===== config.mk =====
export PLATFORM = asap7
export DESIGN_NAME = rgb_ram_reader
export DESIGN_NICKNAME = d
export VERILOG_FILES = /design/src/rtl/rgb_ram_pkg.sv /design/src/rtl/sync_fifo.sv /design/src/rtl/rgb_ram_reader.sv
export SDC_FILE = /design/constraint.sdc
export NUM_CORES = 1
export LEC_CHECK = 0
export BUFFER_PORTS_ARGS = -buffer_cell BUFx2_ASAP7_75t_R
export CORE_ASPECT_RATIO = 2
export CORE_MARGIN = 1
export CORE_UTILIZATION = 45
export CORNER = TC
export CTS_CLUSTER_DIAMETER = 10
export DETAILED_ROUTE_END_ITERATION = 8
export PLACE_DENSITY = 0.68
export SYNTH_ARGS = -nofsm -noshare
export SYNTH_HDL_FRONTEND = slang
export SYNTH_SLANG_ARGS = --single-unit

===== constraint.sdc =====
# times in ps, capacitances in fF
create_clock -name i_clk -period 290 [get_ports i_clk]
set_input_delay 58 -clock i_clk [delete_from_list [all_inputs] [get_ports i_clk]]
set_output_delay 58 -clock i_clk [all_outputs]
set_load 1 [all_outputs]

===== src/rtl/rgb_ram_pkg.sv =====
// rgb_ram_pkg: shared definitions for the RGB RAM read path.
//   - reader FSM state encoding
//   - RAM geometry (ADDR_W, DATA_W)
//   - default substitute colour pushed on a response timeout
//   - next_addr(): modulo-256 address step
package rgb_ram_pkg;

  localparam int ADDR_W = 8;
  localparam int DATA_W = 24;
  localparam int LEN_W  = ADDR_W + 1;

  localparam logic [DATA_W-1:0] ERR_COLOR_DEF = 24'hFF00FF;

  typedef enum logic [1:0] {
    ST_IDLE  = 2'd0,
    ST_ISSUE = 2'd1,
    ST_WAIT  = 2'd2,
    ST_DONE  = 2'd3
  } state_e;

  // Address step wraps naturally at the RAM size.
  function automatic logic [ADDR_W-1:0] next_addr(input logic [ADDR_W-1:0] a);
    return a + 8'd1;
  endfunction

endpackage


===== src/rtl/sync_fifo.sv =====
// sync_fifo: single-clock FIFO with registered occupancy flags.
// Ports:
//   i_clk, i_rst_n        clock, async active-low reset
//   i_push, i_push_data   write side (ignored when full)
//   i_pop                 read side (ignored when empty)
//   o_pop_data            head word (zero after reset)
//   o_full, o_empty       registered occupancy flags
//   o_count               registered occupancy, 0..DEPTH
// DEPTH must be a power of two, >= 2.
module sync_fifo #(
  parameter  int WIDTH = 24,
  parameter  int DEPTH = 4,
  localparam int PTR_W = $clog2(DEPTH),
  localparam int CNT_W = PTR_W + 1
) (
  input  logic             i_clk,
  input  logic             i_rst_n,
  input  logic             i_push,
  input  logic [WIDTH-1:0] i_push_data,
  input  logic             i_pop,
  output logic [WIDTH-1:0] o_pop_data,
  output logic             o_full,
  output logic             o_empty,
  output logic [CNT_W-1:0] o_count
);

  logic [WIDTH-1:0] mem_q [DEPTH];
  logic [WIDTH-1:0] mem_d [DEPTH];
  logic [PTR_W-1:0] wr_ptr_q, wr_ptr_d;
  logic [PTR_W-1:0] rd_ptr_q, rd_ptr_d;
  logic [CNT_W-1:0] count_q, count_d;
  logic             full_q, empty_q;
  logic             wr_en_s, rd_en_s;

  assign wr_en_s = i_push && !full_q;
  assign rd_en_s = i_pop && !empty_q;

  // Next-state for storage, pointers and occupancy.
  always_comb begin
    mem_d    = mem_q;
    wr_ptr_d = wr_ptr_q;
    rd_ptr_d = rd_ptr_q;
    count_d  = count_q;
    if (wr_en_s) begin
      mem_d[wr_ptr_q] = i_push_data;
      wr_ptr_d        = wr_ptr_q + {{(PTR_W-1){1'b0}}, 1'b1};
    end else begin
      wr_ptr_d = wr_ptr_q;
    end
    if (rd_en_s) begin
      rd_ptr_d = rd_ptr_q + {{(PTR_W-1){1'b0}}, 1'b1};
    end else begin
      rd_ptr_d = rd_ptr_q;
    end
    case ({wr_en_s, rd_en_s})
      2'b10:   count_d = count_q + {{(CNT_W-1){1'b0}}, 1'b1};
      2'b01:   count_d = count_q - {{(CNT_W-1){1'b0}}, 1'b1};
      default: count_d = count_q;
    endcase
  end

  // FIFO state registers; storage is cleared so the head reads zero after reset.
  always_ff @(posedge i_clk or negedge i_rst_n) begin
    if (!i_rst_n) begin
      for (int i = 0; i < DEPTH; i++) begin
        mem_q[i] <= '0;
      end
      wr_ptr_q <= '0;
      rd_ptr_q <= '0;
      count_q  <= '0;
      full_q   <= 1'b0;
      empty_q  <= 1'b1;
    end else begin
      mem_q    <= mem_d;
      wr_ptr_q <= wr_ptr_d;
      rd_ptr_q <= rd_ptr_d;
      count_q  <= count_d;
      full_q   <= (count_d == CNT_W'(DEPTH));
      empty_q  <= (count_d == '0);
    end
  end

  assign o_pop_data = mem_q[rd_ptr_q];
  assign o_full     = full_q;
  assign o_empty    = empty_q;
  assign o_count    = count_q;

endmodule


===== src/rtl/rgb_ram_reader.sv =====
// rgb_ram_reader: burst read initiator for the 256x24 RGB RAM.
// A block request (base, length) becomes a sequence of one-cycle read
// strobes, one outstanding at a time; returned words are queued in a
// sync_fifo and drained over a valid/ready pixel stream.
// Ports:
//   i_clk, i_rst_n                      clock, async active-low reset
//   i_start, i_base_addr, i_len         block request (len 0..256)
//   o_busy, o_done                      burst in progress / completion pulse
//   o_read, o_read_addr                 RAM read strobe and address
//   i_rgb_data, i_rgb_valid             RAM response
//   o_pix_data, o_pix_valid, i_pix_ready  pixel stream
//   o_err                               sticky response-timeout flag
// Build option: define RGB_READER_TIMEOUT_EN to enable the response
// timeout (ERR_COLOR substituted, o_err set); otherwise o_err is 0.
module rgb_ram_reader
  import rgb_ram_pkg::*;
#(
  parameter int                DEPTH          = 4,
  parameter int                TIMEOUT_CYCLES = 15,
  parameter logic [DATA_W-1:0] ERR_COLOR      = ERR_COLOR_DEF
) (
  input  logic              i_clk,
  input  logic              i_rst_n,
  input  logic              i_start,
  input  logic [ADDR_W-1:0] i_base_addr,
  input  logic [LEN_W-1:0]  i_len,
  output logic              o_busy,
  output logic              o_done,
  output logic              o_read,
  output logic [ADDR_W-1:0] o_read_addr,
  input  logic [DATA_W-1:0] i_rgb_data,
  input  logic              i_rgb_valid,
  output logic [DATA_W-1:0] o_pix_data,
  output logic              o_pix_valid,
  input  logic              i_pix_ready,
  output logic              o_err
);

  localparam int CNT_W = $clog2(DEPTH) + 1;

  state_e            state_q, state_d;
  logic [ADDR_W-1:0] addr_q, addr_d;
  logic [LEN_W-1:0]  cnt_q, cnt_d;
  logic              busy_q, busy_d;
  logic              done_q, done_d;
  logic              read_q, read_d;

  logic              push_s;
  logic [DATA_W-1:0] push_data_s;
  logic              resp_s;
  logic              pop_s;
  logic              room_s;
  logic [CNT_W-1:0]  occ_next_s;
  logic              fifo_full_s, fifo_empty_s;
  logic [CNT_W-1:0]  fifo_count_s;

`ifdef RGB_READER_TIMEOUT_EN
  logic [7:0] tmo_q, tmo_d;
  logic       err_q, err_d;
  logic       timeout_s;

  // WAIT cycles are counted from the strobe cycle onwards.
  assign timeout_s = (state_q == ST_WAIT) && !i_rgb_valid &&
                     (tmo_q == 8'(TIMEOUT_CYCLES - 1));
`endif

  assign pop_s = !fifo_empty_s && i_pix_ready;

  // Occupancy after this cycle's push; decides whether the next strobe can
  // follow the response directly (3-cycle cadence) or must wait in ISSUE.
  assign occ_next_s = fifo_count_s + CNT_W'(1) - CNT_W'(pop_s);
  assign room_s     = (occ_next_s < CNT_W'(DEPTH));

  // Next-state and registered-output logic for the burst sequencer.
  always_comb begin
    state_d     = state_q;
    addr_d      = addr_q;
    cnt_d       = cnt_q;
    busy_d      = busy_q;
    done_d      = 1'b0;
    read_d      = 1'b0;
    push_s      = 1'b0;
    push_data_s = i_rgb_data;
    resp_s      = i_rgb_valid;
`ifdef RGB_READER_TIMEOUT_EN
    err_d = err_q;
    tmo_d = tmo_q;
    if (timeout_s) begin
      resp_s      = 1'b1;
      push_data_s = ERR_COLOR;
    end else begin
      resp_s      = i_rgb_valid;
      push_data_s = i_rgb_data;
    end
`endif
    case (state_q)
      ST_IDLE: begin
        if (i_start) begin
`ifdef RGB_READER_TIMEOUT_EN
          err_d = 1'b0;
`endif
          if (i_len == 9'd0) begin
            done_d = 1'b1;
          end else begin
            state_d = ST_ISSUE;
            addr_d  = i_base_addr;
            cnt_d   = i_len;
            busy_d  = 1'b1;
          end
        end else begin
          state_d = ST_IDLE;
        end
      end
      ST_ISSUE: begin
        if (!fifo_full_s) begin
          read_d  = 1'b1;
          state_d = ST_WAIT;
`ifdef RGB_READER_TIMEOUT_EN
          tmo_d = 8'd0;
`endif
        end else begin
          state_d = ST_ISSUE;
        end
      end
      ST_WAIT: begin
        if (resp_s) begin
          push_s = 1'b1;
          addr_d = next_addr(addr_q);
          cnt_d  = cnt_q - 9'd1;
`ifdef RGB_READER_TIMEOUT_EN
          if (!i_rgb_valid) begin
            err_d = 1'b1;
          end else begin
            err_d = err_q;
          end
`endif
          if (cnt_q == 9'd1) begin
            state_d = ST_DONE;
            done_d  = 1'b1;
          end else if (room_s && !read_q) begin
            // Strobe the next address straight away; WAIT already gave
            // the required low cycle before it.
            read_d  = 1'b1;
            state_d = ST_WAIT;
`ifdef RGB_READER_TIMEOUT_EN
            tmo_d = 8'd0;
`endif
          end else begin
            state_d = ST_ISSUE;
          end
        end else begin
          state_d = ST_WAIT;
`ifdef RGB_READER_TIMEOUT_EN
          tmo_d = tmo_q + 8'd1;
`endif
        end
      end
      ST_DONE: begin
        busy_d  = 1'b0;
        state_d = ST_IDLE;
      end
      default: begin
        busy_d  = 1'b0;
        state_d = ST_IDLE;
      end
    endcase
  end

  // Sequencer state and registered control outputs.
  always_ff @(posedge i_clk or negedge i_rst_n) begin
    if (!i_rst_n) begin
      state_q <= ST_IDLE;
      addr_q  <= 8'd0;
      cnt_q   <= 9'd0;
      busy_q  <= 1'b0;
      done_q  <= 1'b0;
      read_q  <= 1'b0;
    end else begin
      state_q <= state_d;
      addr_q  <= addr_d;
      cnt_q   <= cnt_d;
      busy_q  <= busy_d;
      done_q  <= done_d;
      read_q  <= read_d;
    end
  end

`ifdef RGB_READER_TIMEOUT_EN
  // Timeout counter and sticky error flag.
  always_ff @(posedge i_clk or negedge i_rst_n) begin
    if (!i_rst_n) begin
      tmo_q <= 8'd0;
      err_q <= 1'b0;
    end else begin
      tmo_q <= tmo_d;
      err_q <= err_d;
    end
  end

  assign o_err = err_q;
`else
  assign o_err = 1'b0;
`endif

  sync_fifo #(
    .WIDTH (DATA_W),
    .DEPTH (DEPTH)
  ) u_fifo (
    .i_clk       (i_clk),
    .i_rst_n     (i_rst_n),
    .i_push      (push_s),
    .i_push_data (push_data_s),
    .i_pop       (pop_s),
    .o_pop_data  (o_pix_data),
    .o_full      (fifo_full_s),
    .o_empty     (fifo_empty_s),
    .o_count     (fifo_count_s)
  );

  assign o_busy      = busy_q;
  assign o_done      = done_q;
  assign o_read      = read_q;
  assign o_read_addr = addr_q;
  assign o_pix_valid = !fifo_empty_s;

endmodule


[After elaboration in Yosys (flattened, before gate mapping)]
Index checks and enable logic that the tools add are counted.
Cells by class
  $add $sub $neg: 7
  order comparisons: 4
  equality and inequality tests: 11
  muxes and demuxes: 37
  bitwise gates (word level): 2
  reductions and logical operators: 15
Operators with widths (count)
  96-bit bitwise mux: 1
  24-bit two-way mux: 3
  24-bit binary-select mux with 2-bit select: 1
  24-bit demux with 2-bit select: 1
  9-bit two-way mux: 3
  8-bit two-way mux: 3
  9-bit case mux with 2 select lines: 1
  8-bit case mux with 2 select lines: 1
  1-bit two-way mux: 12
  2-bit two-way mux: 6
  9-bit by 1-bit equality test with 1-bit output, second input constant: 1
  9-bit logical NOT: 1
  9-bit by 1-bit subtractor with 9-bit output, second input constant: 1
  8-bit by 1-bit adder with 8-bit output, second input constant: 1
  2-bit case mux with 4 select lines: 1
  2-bit equality test, second input constant: 3
  3-bit greater-or-equal comparator, second input constant: 2
  2-bit != test, second input constant: 3
  2-bit inverter with 3-bit output: 2
  1-bit case mux with 2 select lines: 3
  3-bit case mux with 2 select lines: 1
  1-bit logical AND: 5
  2-bit by 1-bit adder with 2-bit output, second input constant: 2
  2-bit by 1-bit equality test with 1-bit output, second input constant: 2
  other kinds (13): 16
Word-level totals
  register bits after elaboration: 127
  input bits: 46
  output and inout port bits: 37
  logic and storage cells: 91

[Logic depth before layout (Yosys ltp)]
Gate-level depths: netlist (run 1).
  depth in word-level cells: 9
  gate-level depth with buffers: 7
  depth with buffers taken out: 5

[Modules after synthesis]
A second synthesis (run 1) with hierarchy kept.
Second synthesis, totals
  cells, all modules: 708
  area total of the unflattened synthesis: 101.389 um^2
Modules (own cells, without submodules)
  sync_fifo: times used 1, cells each 544, area each 79.111 um^2, seq. area each 39.803 um^2
  rgb_ram_reader: times used 1, cells each 164, area each 22.278 um^2, seq. area each 8.340 um^2

[Least setup slack after synthesis (run 1)]
OpenSTA, ideal clock, no wires.
  path type: flip-flop to flip-flop
  start: register state_q[1]
  end: register u_fifo.mem_q[58] (netlist bit)
  library setup time: 18.8 ps
  arrival time: 265.0 ps
  data required time: 271.2 ps
  slack: 6.2 ps
  cell stages (with the launch flop): 7
  path buffers: 2
  clock period less this slack: 283.8 ps
  path through: DFFASRHQNx1 -> INVx2 -> AND3x1 -> AND3x1 -> BUFx3 -> BUFx3 -> OA21x2
Between the ends
  cells in the longest elaborated chain, start to end: 3
RTL lines
  start, declared: line rgb_ram_reader.sv:41  | state_e state_q, state_d;
  start signal, assigned: line rgb_ram_reader.sv:179  | state_q <= state_d;
  2-bit equality test: line rgb_ram_reader.sv:96  | case (state_q)
  1-bit two-way mux: line rgb_ram_reader.sv:96
  1-bit logical AND: line sync_fifo.sv:35  | assign wr_en_s = i_push && !full_q;
  end signal, assigned: line sync_fifo.sv:74  | mem_q <= mem_d;
  end, declared: line sync_fifo.sv:27  | logic [WIDTH-1:0] mem_q [DEPTH];
No other way between the ends.
A chain may end at the register's enable or synchronous reset.

[Worst setup path after layout (run 1)]
  start: register u_fifo.rd_ptr_q[0]
  end: output o_pix_data[8]
Between the ends
  cells in the longest elaborated chain, start to end: 4
RTL lines
  start, declared: line sync_fifo.sv:30  | logic [PTR_W-1:0] rd_ptr_q, rd_ptr_d;
  start signal, assigned: line sync_fifo.sv:76  | rd_ptr_q <= rd_ptr_d;
  2-bit inverter with 3-bit output (not written as such): line sync_fifo.sv:83  | assign o_pop_data = mem_q[rd_ptr_q];
  24-bit binary-select mux with 2-bit select: line sync_fifo.sv:83
  24-bit two-way mux (not written as such) (2 in series): line sync_fifo.sv:83
  end, declared: line rgb_ram_reader.sv:33  | output logic [DATA_W-1:0] o_pix_data,
No other way between the ends. The select of a mux whose other input is x is not followed.

==> impl_metrics.env, run 1 <==
export IMPL_outcome="finished, violations left"
export IMPL_violations="negative setup slack"
export IMPL_postLayoutCellArea_um2=124
export IMPL_peakVddDrop_mv=11.4
export IMPL_cts_root_buf="BUFx4"
export IMPL_die_y_um=22.9
export IMPL_powerDensity_nw_per_um2=26200
export IMPL_via_per_inst=6.15
export IMPL_finalSetupViolCount=24
export IMPL_port_buffers=81
export IMPL_antenna_left=0
export IMPL_antennaDiodeCount=0
export IMPL_worst_slack_ps=-63.4
export IMPL_core_area_um2=217
export IMPL_yosysTopAreaCellShare_pct=48.9
export IMPL_dp_hpwl_um=1370
export IMPL_end_kind="output port"
export IMPL_min_period_ps=353
export IMPL_grt_usage_pct=9.08
export IMPL_clk_path_buf_depth=2
export IMPL_clkSlewWorstSetupHoldPaths_ps=14
export IMPL_critPathKind="reg -> out"
export IMPL_syn_area_um2=98.4
export IMPL_tns_ps=-1411
export IMPL_start_kind="flip-flop"
export IMPL_cts_tree="done"
export IMPL_fin_crit_sh_pct=122
export IMPL_grt_pass1_wl_um=3260
export IMPL_placementRows=77
export IMPL_synth_seq_area_share_pct=48.9
export IMPL_p_leak_uw=0.0843
export IMPL_drv_slew=0
export IMPL_utilization_pct=57.4
export IMPL_finalNetCount=1002
export IMPL_layout_common_cells="127 x DFFASRHQNx1, 127 x TIEHIx1, 121 x AO21x1"
export IMPL_start_util_pct=45.4
export IMPL_placed_cell_area_um2=115
export IMPL_fin_skew_ps=6.34
export IMPL_max_freq_mhz=2830
export IMPL_syn_inst=694
export IMPL_dr_pass1_iters=4
export IMPL_async_flop_share_pct=100
export IMPL_numClockSinks=127
export IMPL_cts_buffers=17
export IMPL_avgSynthCellArea_um2=0.142
export IMPL_finalHoldViolCount=0
export IMPL_ys_types=33
export IMPL_yosys_warnings=1
export IMPL_num_vias=6905
export IMPL_grt_pass1_vias=6541
export IMPL_drive_gt1_share_pct=31.4
export IMPL_routedWlPerCell_um=1.83
export IMPL_drv_cap=0
export IMPL_critPathRequiredTime_ps=232
export IMPL_cp_arrival_ps=295
export IMPL_min_path_type="in -> async"
export IMPL_drc=0
export IMPL_yosys_register_bits=127
export IMPL_drtIter0Drc=170
export IMPL_totalWireLength_um=2060
export IMPL_clk_latency_ps=85
export IMPL_io_pins=83
export IMPL_yosysTopAreaCell="DFFASRHQNx1"
export IMPL_path_max_fanout=8
export IMPL_max_slew_margin_pct=67.3
export IMPL_synth_ff_type="DFFASRHQNx1"
export IMPL_grt_overflow=0
export IMPL_ys_top_cells_by_area="DFFASRHQNx1 49%, AO21x1 11%, NOR2x1 7.0%"
export IMPL_die_w_um=12.5
export IMPL_htree_levels=4
export IMPL_grt_max_degree=43
export IMPL_gp_congestion=0.545
export IMPL_rsz0062_at_grt="yes"
export IMPL_tightest_slew_ps=105
export IMPL_power_total_uw=3260
export IMPL_syn_to_final_growth_pct=26.5
export IMPL_design_die_area_um2=285
==> critical path, cell delays in order (launching register included) <==
cell	delay, ps
DFFASRHQNx1	63
BUFx6f	30
BUFx16f	25
NAND2x1	10
OA211x2	35
AO21x1	23
BUFx3	18
==> metal layers <==
metal | vias to the layer above | track usage [%] | wire, µm
M1 | 2700 | - | -
M2 | 3844 | 17.7 | 693
M3 | 318 | 20.7 | 1170
M4 | 43 | 3.04 | 148
M5 | 0 | 2.50 | 50
M6 | 0 | 0 | 0
M7 | - | 0 | 0
==> synthesized netlist by cell type, types with 7 or more instances <==
master and n:
DFFASRHQNx1 127, AO21x1 122, NOR2x1 79, NAND2x1 77, INVx1 73, OA21x2 56, BUFx2 28, OA211x2 26
AND3x1 18, AND2x2 11, AO22x1 10, BUFx3 9, XNOR2x2 8, OR3x1 7
==> cell families after synthesis <==
group                  Yosys count  synth area share [%]
flip-flops                     127                  48.9
buffers and inverters          119                  7.53
other                            2                0.0889
AO/OA/AOI/OAI                  235                  23.9
AND/OR/NAND/NOR                203                  18.2
XOR/XNOR                         8                  1.30
==> stage by stage <==
| stage | hold WS (ps) | std cells | setup WS, ps |
|---|---|---|---|
| finish | 11.0 | 1123 | -63.4 |
| global route | 6.27 | 1123 | -72.3 |
| CTS | 0.904 | 1120 | -61.2 |
| detailed placement | 60.7 | 1053 | 1.48 |
| global placement | 60.3 | 1053 | 6.84 |
| floorplan | 31.3 | 820 | 6.18 |
==> path summary, 6_finish.rpt <==
path,from,to,depth (start not counted),slack (ps)
max,u_fifo.rd_ptr_q[0],o_pix_data[8],6,-63
min,i_rst_n,u_fifo.mem_q[93],3,11
max reg2reg,state_q[1],u_fifo.mem_q[3],5,11
min reg2reg,cnt_q[8],cnt_q[8],1,60
max in group asynchronous,i_rst_n,o_busy,4,197
min in group i_clk,i_len[3],cnt_q[3],4,12
==> timing repair <==
item / in CTS / in global routing
hold buffers: 28 / 1
hold endpoints to repair: 91 / 4
pin swaps: 0 / 0
setup buffers: 3 / 0
setup endpoints to repair: 24 / 25
cloned: 4 / 2
resized for setup: 25 / 13
==> flip-flops by register name, summed over array words and instances (netlist names) <==
| register | cells |
|---|---|
| o_read | 1 |
| u_fifo.mem_q | 96 |
| o_busy | 1 |
| o_done | 1 |
| u_fifo.rd_ptr_q | 2 |
| cnt_q | 9 |
| u_fifo.o_full | 1 |
| u_fifo.o_empty | 1 |
| u_fifo.wr_ptr_q | 2 |
| u_fifo.o_count | 3 |
| state_q | 2 |
| o_read_addr | 8 |
==> area by class of cell <==
type                       count  area, µm²
fill                        1180       92.3
sequential                   127       48.1
multi-input combinational    446       42.8
timing repair buffer         161       14.8
tie                          128       5.60
clock buffer                  25       4.71
tap                          154       4.49
inverter                      75       3.32
clock inverter                 7      0.539
==> report_power, final <==
part	switching, µW	internal (µW)	total, µW
Combinational	682	906	1590
Clock	210	340	550
Sequential	213	907	1120
Total	1110	2150	3260
Power figures use the tool's default switching activity.
==> inputs of run 2 (changes only) <==
--- a/config.mk
+++ b/config.mk
@@ -13,6 +13,9 @@
 export CTS_CLUSTER_DIAMETER = 10
 export DETAILED_ROUTE_END_ITERATION = 8
 export PLACE_DENSITY = 0.68
+export RECOVER_POWER = 100
 export SYNTH_ARGS = -nofsm -noshare
 export SYNTH_HDL_FRONTEND = slang
+export SYNTH_HIERARCHICAL = 1
+export SYNTH_MINIMUM_KEEP_SIZE = 0
 export SYNTH_SLANG_ARGS = --single-unit
==> run 2 against run 1 <==
The flow still finishes with violations (negative setup slack). First-iteration DRC count is 33% lower. Power is 5.7% higher. Synthesized cell count is 2.0% higher. Global-route usage is 0.42 points higher. Clock power is 1% lower. Hold slack better by 1.5 ps. Combinational power is 9% higher. Sequential cell count stayed put. Wire length is 15% higher. Clock skew is 1.9 ps lower. Setup slack worse by 0.74 ps. Largest power group unchanged.
==> impl_metrics.env, run 2 <==
export IMPL_outcome="finished, violations left"
export IMPL_violations="negative setup slack"
export IMPL_ys_top_cells_by_area="DFFASRHQNx1 47%, NOR2x1 11%, AO21x1 9.2%"
export IMPL_critPathRequiredTime_ps=232
export IMPL_max_freq_mhz=2820
export IMPL_die_y_um=23.2
export IMPL_ys_types=42
export IMPL_io_pins=83
export IMPL_sequentialPowerShare_pct=33.9
export IMPL_core_area_um2=223
export IMPL_placementRows=78
export IMPL_synth_seq_area_share_pct=47.5
export IMPL_syn_inst=708
export IMPL_crit_buf_inv=3
export IMPL_htree_levels=4
export IMPL_avgSynthCellArea_um2=0.143
export IMPL_fin_crit_sh_pct=122
export IMPL_postLayoutCellArea_um2=136
export IMPL_start_kind="flip-flop"
export IMPL_clkSlewWorstSetupHoldPaths_ps=13
export IMPL_hp_start="i_start"
export IMPL_netSwitchingFraction_pct=34.6
export IMPL_comb_power_share_pct=50.3
export IMPL_antenna_left=0
export IMPL_wl_m4_um=161
export IMPL_cts_root_buf="BUFx4"
export IMPL_routedWlPerCell_um=2.01
export IMPL_dp_hpwl_um=1460
export IMPL_yosys_register_bits=127
export IMPL_clkPwrFrac_pct=15.8
export IMPL_start_util_pct=45.5
export IMPL_dr_pass1_iters=3
export IMPL_grt_max_degree=65
export IMPL_design_die_area_um2=293
export IMPL_peakVddDrop_mv=11.7
export IMPL_min_path_type="in -> reg"
export IMPL_totalWireLength_um=2370
export IMPL_p_int_uw=2250
export IMPL_finalSetupViolCount=37
export IMPL_num_vias=7427
export IMPL_yosysTopAreaCell="DFFASRHQNx1"
export IMPL_wl_m3_um=1370
export IMPL_gp_congestion=0.548
export IMPL_max_slew_margin_pct=2.65
export IMPL_clk_path_buf_depth=2
export IMPL_drv_cap=0
export IMPL_largest_register_ffs=96
export IMPL_grt_pass1_vias=6993
export IMPL_die_w_um=12.6
export IMPL_yosysTopAreaCellShare_pct=47.5
export IMPL_async_flop_share_pct=100
export IMPL_cp_top_family="buffers and inverters"
export IMPL_cts_buffers=17
export IMPL_drv_slew=0
export IMPL_cp_arrival_ps=296
export IMPL_startpoint="u_fifo/rd_ptr_q[0]"
export IMPL_finalNetCount=1059
export IMPL_min_period_ps=354
export IMPL_switching_power_uw=1190
export IMPL_utilization_pct=61.0
export IMPL_layout_common_cells="127 x DFFASRHQNx1, 127 x TIEHIx1, 118 x BUFx2"
export IMPL_port_buffers=81
export IMPL_finalHoldViolCount=0
export IMPL_grt_usage_pct=9.51
export IMPL_placed_cell_area_um2=120
export IMPL_drtIter0Drc=114
export IMPL_clk_latency_ps=83
export IMPL_grt_pass1_wl_um=3520
export IMPL_antennaDiodeCount=0
export IMPL_rsz0062_at_grt="yes"
export IMPL_critPathSlowestCell="DFFASRHQNx1"
export IMPL_critPathKind="reg -> out"
export IMPL_synth_ff_type="DFFASRHQNx1"
export IMPL_via_per_inst=6.30
export IMPL_syn_to_final_growth_pct=34.1
export IMPL_grt_overflow=0
export IMPL_netlist_top_cells_count="127 x DFFASRHQNx1, 125 x NOR2x1, 107 x AO21x1"
export IMPL_cts_tree="done"
export IMPL_end_kind="output port"
export IMPL_p_leak_uw=0.104
export IMPL_path_max_fanout=32
export IMPL_drc=0
export IMPL_yosys_warnings=33
export IMPL_numClockSinks=127
export IMPL_regMostFlops="u_fifo/mem_q"
export IMPL_m2_length_um=770
export IMPL_drive_gt1_share_pct=39.6
export IMPL_synth_most_common_cell="DFFASRHQNx1"
export IMPL_worst_slack_ps=-64.1
export IMPL_powerDensity_nw_per_um2=25300
export IMPL_slowest_delay_ps=58
export IMPL_fin_skew_ps=4.46
export IMPL_r2r_start="state_q[1]"
export IMPL_crit_chain="BUFx6f -> BUFx12f -> NAND2x1 -> OA211x2 -> AO21x1 -> BUFx2"
export IMPL_tightest_slew_ps=312
export IMPL_syn_area_um2=101
-- run 2: cell types whose count changed after synthesis, sizes merged, moves of 3 or more --
cell / delta
NOR2: +47
NAND2: -38
OA21: -37
AO21: +35
AO22: -9
INV: +7
AND2: -4
OAI21: +4
AOI22: +3
OAI22: +3
OR3: -3
OR4: +3
-- run 2: worst register-to-register path, delay by kind of cell, from the launching register on --
kind / cells / stage delay [ps]
AOI/OAI and AO/OA: 2 / 55
buffers and inverters: 3 / 51
and+or+nand+nor: 5 / 104
DFF: 1 / 64
adders and majority gates: 1 / 24
-- run 2: path summary, 6_finish.rpt --
check	to	slack (ps)	cells after the start
setup / recovery	o_pix_data[0]	-64	6
hold / removal	state_q[0]	12	4
setup reg to reg	u_fifo/o_full	-28	11
hold reg to reg	cnt_q[6]	57	1
max in group asynchronous	u_fifo/mem_q[52]	84	4
min in group asynchronous	cnt_q[8]	18	3
-- run 2: per-stage QoR --
stage | power [µW] | setup TNS (ps) | setup WS [ps] | cells | hold slack, ps
final | 3440 | -1568 | -64.1 | 1179 | 12.5
after global routing | 3560 | -2232 | -73.5 | 1179 | 6.71
after CTS | 3350 | -1479 | -63.4 | 1156 | 2.28
after detailed placement | 2660 | -24.5 | -14.7 | 1078 | 57.0
after global placement | 2650 | -15.7 | -11.4 | 1078 | 56.9
after floorplan | 2370 | -1156 | -61.5 | 833 | 31.3
-- run 2: cells by family (layout without fill, tap and decap cells) --
group	after synthesis	in the layout	synth area share, %
compound gates	237	237	23.9
simple gates	208	212	18.9
flops	127	127	47.5
buf+inv	126	312	8.46
xor+xnor	6	6	0.949
other cells	3	128	0.129
fa+ha+maj	1	1	0.201
-- run 2: power by group through the flow --
stage	Combinational [µW]	Sequential, µW	Clock (µW)
global route	1810	1190	567
global placement	1500	1150	0
CTS	1660	1150	549
detailed placement	1510	1150	0
floorplan	1240	1130	0
finish	1730	1170	544
-- run 2: area by class of cell --
| cell class | count | area [µm²] |
|---|---|---|
| Multi-Input combinational cell | 456 | 48.1 |
| Timing Repair Buffer | 200 | 20.8 |
| Sequential cell | 127 | 48.1 |
| Fill cell | 1152 | 86.9 |
| Clock buffer | 27 | 4.90 |
| Tie cell | 128 | 5.60 |
| Inverter | 82 | 3.63 |
| Tap cell | 156 | 4.55 |
| Clock inverter | 3 | 0.233 |
-- run 2: timing repair --
| item | CTS | global route |
|---|---|---|
| hold endpoints to repair | 92 | 1 |
| gates cloned | 10 | 12 |
| resized for setup | 27 | 65 |
| setup buffers | 7 | 10 |
| pin swaps | 6 | 8 |
| hold buffers | 31 | 1 |
| endpoints found under the setup margin | 84 | 117 |
-- run 2: layer usage --
layer	track usage [%]	up-vias	share of wire, %
M6	0	0	0
M7	0	-	0
M3	22.5	389	58
M2	18.2	4142	32
M5	2.96	0	3.1
M4	2.31	66	6.8
M1	-	2830	-
==> inputs of run 3 (changes only) <==
--- a/config.mk
+++ b/config.mk
@@ -11,8 +11,9 @@
 export CORE_UTILIZATION = 45
 export CORNER = TC
 export CTS_CLUSTER_DIAMETER = 10
+export CTS_CLUSTER_SIZE = 20
 export DETAILED_ROUTE_END_ITERATION = 8
-export PLACE_DENSITY = 0.68
+export PLACE_DENSITY = 0.75
 export RECOVER_POWER = 100
 export SYNTH_ARGS = -nofsm -noshare
 export SYNTH_HDL_FRONTEND = slang
==> run 3 against run 2 <==
Design area fell by 0.98%. Sequential share of layout area rose by 0.35 points. Maximum frequency up 0.29%. The flow finishes with violations (max-slew violations, negative setup slack). Largest power group unchanged. Count of clock-buffer cells in the layout decreased by 5. Hold slack lost 3.0 ps. Sequential cell count unchanged. Highest routed layer unchanged. Register-to-register slack better by 4 ps.
==> impl_metrics.env, run 3 (same netlist as run 2, synthesis figures left out) <==
export IMPL_outcome="finished, violations left"
export IMPL_violations="max-slew violations, negative setup slack"
export IMPL_peakVddDrop_mv=10.6
export IMPL_fin_skew_ps=5.77
export IMPL_r2r_start="state_q[1]"
export IMPL_crit_buf_inv=3
export IMPL_routedWlPerCell_um=1.96
export IMPL_cts_buffers=17
export IMPL_fin_crit_sh_pct=122
export IMPL_design_die_area_um2=293
export IMPL_port_buffers=81
export IMPL_powerDensity_nw_per_um2=25400
export IMPL_cp_arrival_ps=295
export IMPL_placementRows=78
export IMPL_finalHoldViolCount=0
export IMPL_start_kind="flip-flop"
export IMPL_io_pins=83
export IMPL_die_w_um=12.6
export IMPL_layout_common_cells="127 x DFFASRHQNx1, 127 x TIEHIx1, 112 x BUFx2"
export IMPL_max_freq_mhz=2830
export IMPL_via_per_inst=6.38
export IMPL_drc=0
export IMPL_slowest_delay_ps=59
export IMPL_cts_root_buf="BUFx4"
export IMPL_path_max_fanout=34
export IMPL_clk_path_buf_depth=2
export IMPL_regMostFlops="u_fifo/mem_q"
export IMPL_switching_power_uw=1210
export IMPL_r2r_end="u_fifo/o_full"
export IMPL_drtIter0Drc=167
export IMPL_finalNetCount=1046
export IMPL_core_area_um2=223
export IMPL_startpoint="u_fifo/rd_ptr_q[0]"
export IMPL_grt_usage_pct=9.06
export IMPL_cp_depth=6
export IMPL_min_path_type="in -> reg"
export IMPL_grt_pass1_vias=6877
export IMPL_worst_slack_ps=-63.1
export IMPL_critPathKind="reg -> out"
export IMPL_clkPwrFrac_pct=16.3
export IMPL_grt_util_m2_pct=16.6
export IMPL_grt_busiest_layer="M3"
export IMPL_use_m3_pct=21.7
export IMPL_drv_cap=0
export IMPL_p_leak_uw=0.102
export IMPL_tightest_slew_ps=323
export IMPL_p_int_uw=2210
export IMPL_dp_worst_setup_slack_ps=-15.6
export IMPL_use_m4_pct=2.56
export IMPL_dp_hpwl_um=1430
export IMPL_num_vias=7456
export IMPL_critPathSlowestCell="DFFASRHQNx1"
export IMPL_crit_chain="BUFx6f -> BUFx12f -> NAND2x1 -> OA211x2 -> AO21x1 -> BUFx2"
export IMPL_drive_gt1_share_pct=39.3
export IMPL_hold_depth=4
export IMPL_clkSlewWorstSetupHoldPaths_ps=15
export IMPL_antenna_left=0
export IMPL_clk_latency_ps=85
export IMPL_netSwitchingFraction_pct=35.3
export IMPL_cts_tree="done"
export IMPL_grt_overflow=0
export IMPL_grt_max_degree=76
export IMPL_die_y_um=23.2
export IMPL_sequentialPowerShare_pct=34.3
export IMPL_reg2reg_depth=11
export IMPL_grt_pass1_wl_um=3390
export IMPL_largest_register_ffs=96
export IMPL_antennaDiodeCount=0
export IMPL_comb_power_share_pct=49.5
export IMPL_critPathRequiredTime_ps=232
export IMPL_gp_congestion=0.549
export IMPL_max_slew_margin_pct=-0.871
export IMPL_end_kind="output port"
export IMPL_numClockSinks=127
export IMPL_finalSetupViolCount=124
export IMPL_syn_to_final_growth_pct=32.8
export IMPL_power_total_uw=3420
export IMPL_start_util_pct=45.5
export IMPL_min_period_ps=353
export IMPL_dr_pass1_iters=4
export IMPL_worst_r2r_setup_slack_ps=-24
export IMPL_cp_top_family="buffers and inverters"
export IMPL_cp_endpoint="o_pix_data[0]"
export IMPL_rsz0062_at_grt="yes"
export IMPL_drv_slew=76
export IMPL_holdWs_ps=9.51
export IMPL_totalWireLength_um=2300
export IMPL_htree_levels=4
-- run 3: changes by cell type in the layout (fill, tap and decap cells not counted), moves of 2 or more --
cell and delta:
BUFx6f +3, BUFx12f -3, BUFx3 -4, BUFx10 +2, INVx4 +3, NOR2x1 -5
BUFx2 -6, INVx5 +3, BUFx8 -4, NOR2x2 +5, BUFx4f -4
-- run 3: repair_timing --
item                       CTS  global route
gates cloned                 6            13
pin swaps                    7             4
resized for setup           27            70
hold buffers                32             1
setup buffers                6             5
setup endpoints to repair   65           103
hold endpoints to repair   103             4
-- run 3: worst min path at each step --
| stage | slack [ps] | startpoint | endpoint |
|---|---|---|---|
| after detailed placement | 57 | cnt_q[6] | cnt_q[6] |
| after global placement | 57 | cnt_q[6] | cnt_q[6] |
| after global routing | 5 | i_start | state_q[0] |
| final | 10 | i_start | state_q[0] |
| after CTS | 1 | i_rgb_data[17] | u_fifo/mem_q[17] |
| after floorplan | 31 | i_rst_n | u_fifo/o_empty |
-- run 3: metal layers --
layer  wire, µm  part of all wire, %
M7            0                    0
M6            0                    0
M5           73                  3.2
M4          174                  7.6
M3         1340                   58
M2          709                   31
-- run 3: power groups by stage --
stage | logic [µW] | registers, µW | clock network, µW
2_1_floorplan | 1240 | 1130 | 0
3_3_place_gp | 1490 | 1150 | 0
3_5_place_dp | 1500 | 1150 | 0
4_1_cts | 1620 | 1140 | 560
5_1_grt | 1760 | 1190 | 578
6_report | 1690 | 1170 | 556
-- run 3: layout make-up --
cell class | instances | area (µm²)
Multi-Input combinational cell | 454 | 48.1
Fill cell | 1103 | 88.2
Sequential cell | 127 | 48.1
Clock buffer | 22 | 4.39
Tie cell | 128 | 5.60
Timing Repair Buffer | 189 | 19.4
Tap cell | 156 | 4.55
Inverter | 82 | 3.63
Clock inverter | 10 | 0.875
-- run 3: worst min-delay path, stage by stage --
cell and delay, ps:
BUFx2 16, INVx1 9, NOR2x1 15, AOI21x1 10
-- run 3: per-stage QoR --
step / area, µm² / util (%) / instances / setup TNS (ps)
finish: 135 / 60.4 / 1168 / -2795
global route: 135 / 60.4 / 1168 / -4051
floorplan: 110 / - / 833 / -1156
CTS: 130 / 58.2 / 1149 / -1477
detailed placement: 119 / 53.5 / 1073 / -23.1
global placement: 119 / 53.5 / 1073 / -14.1
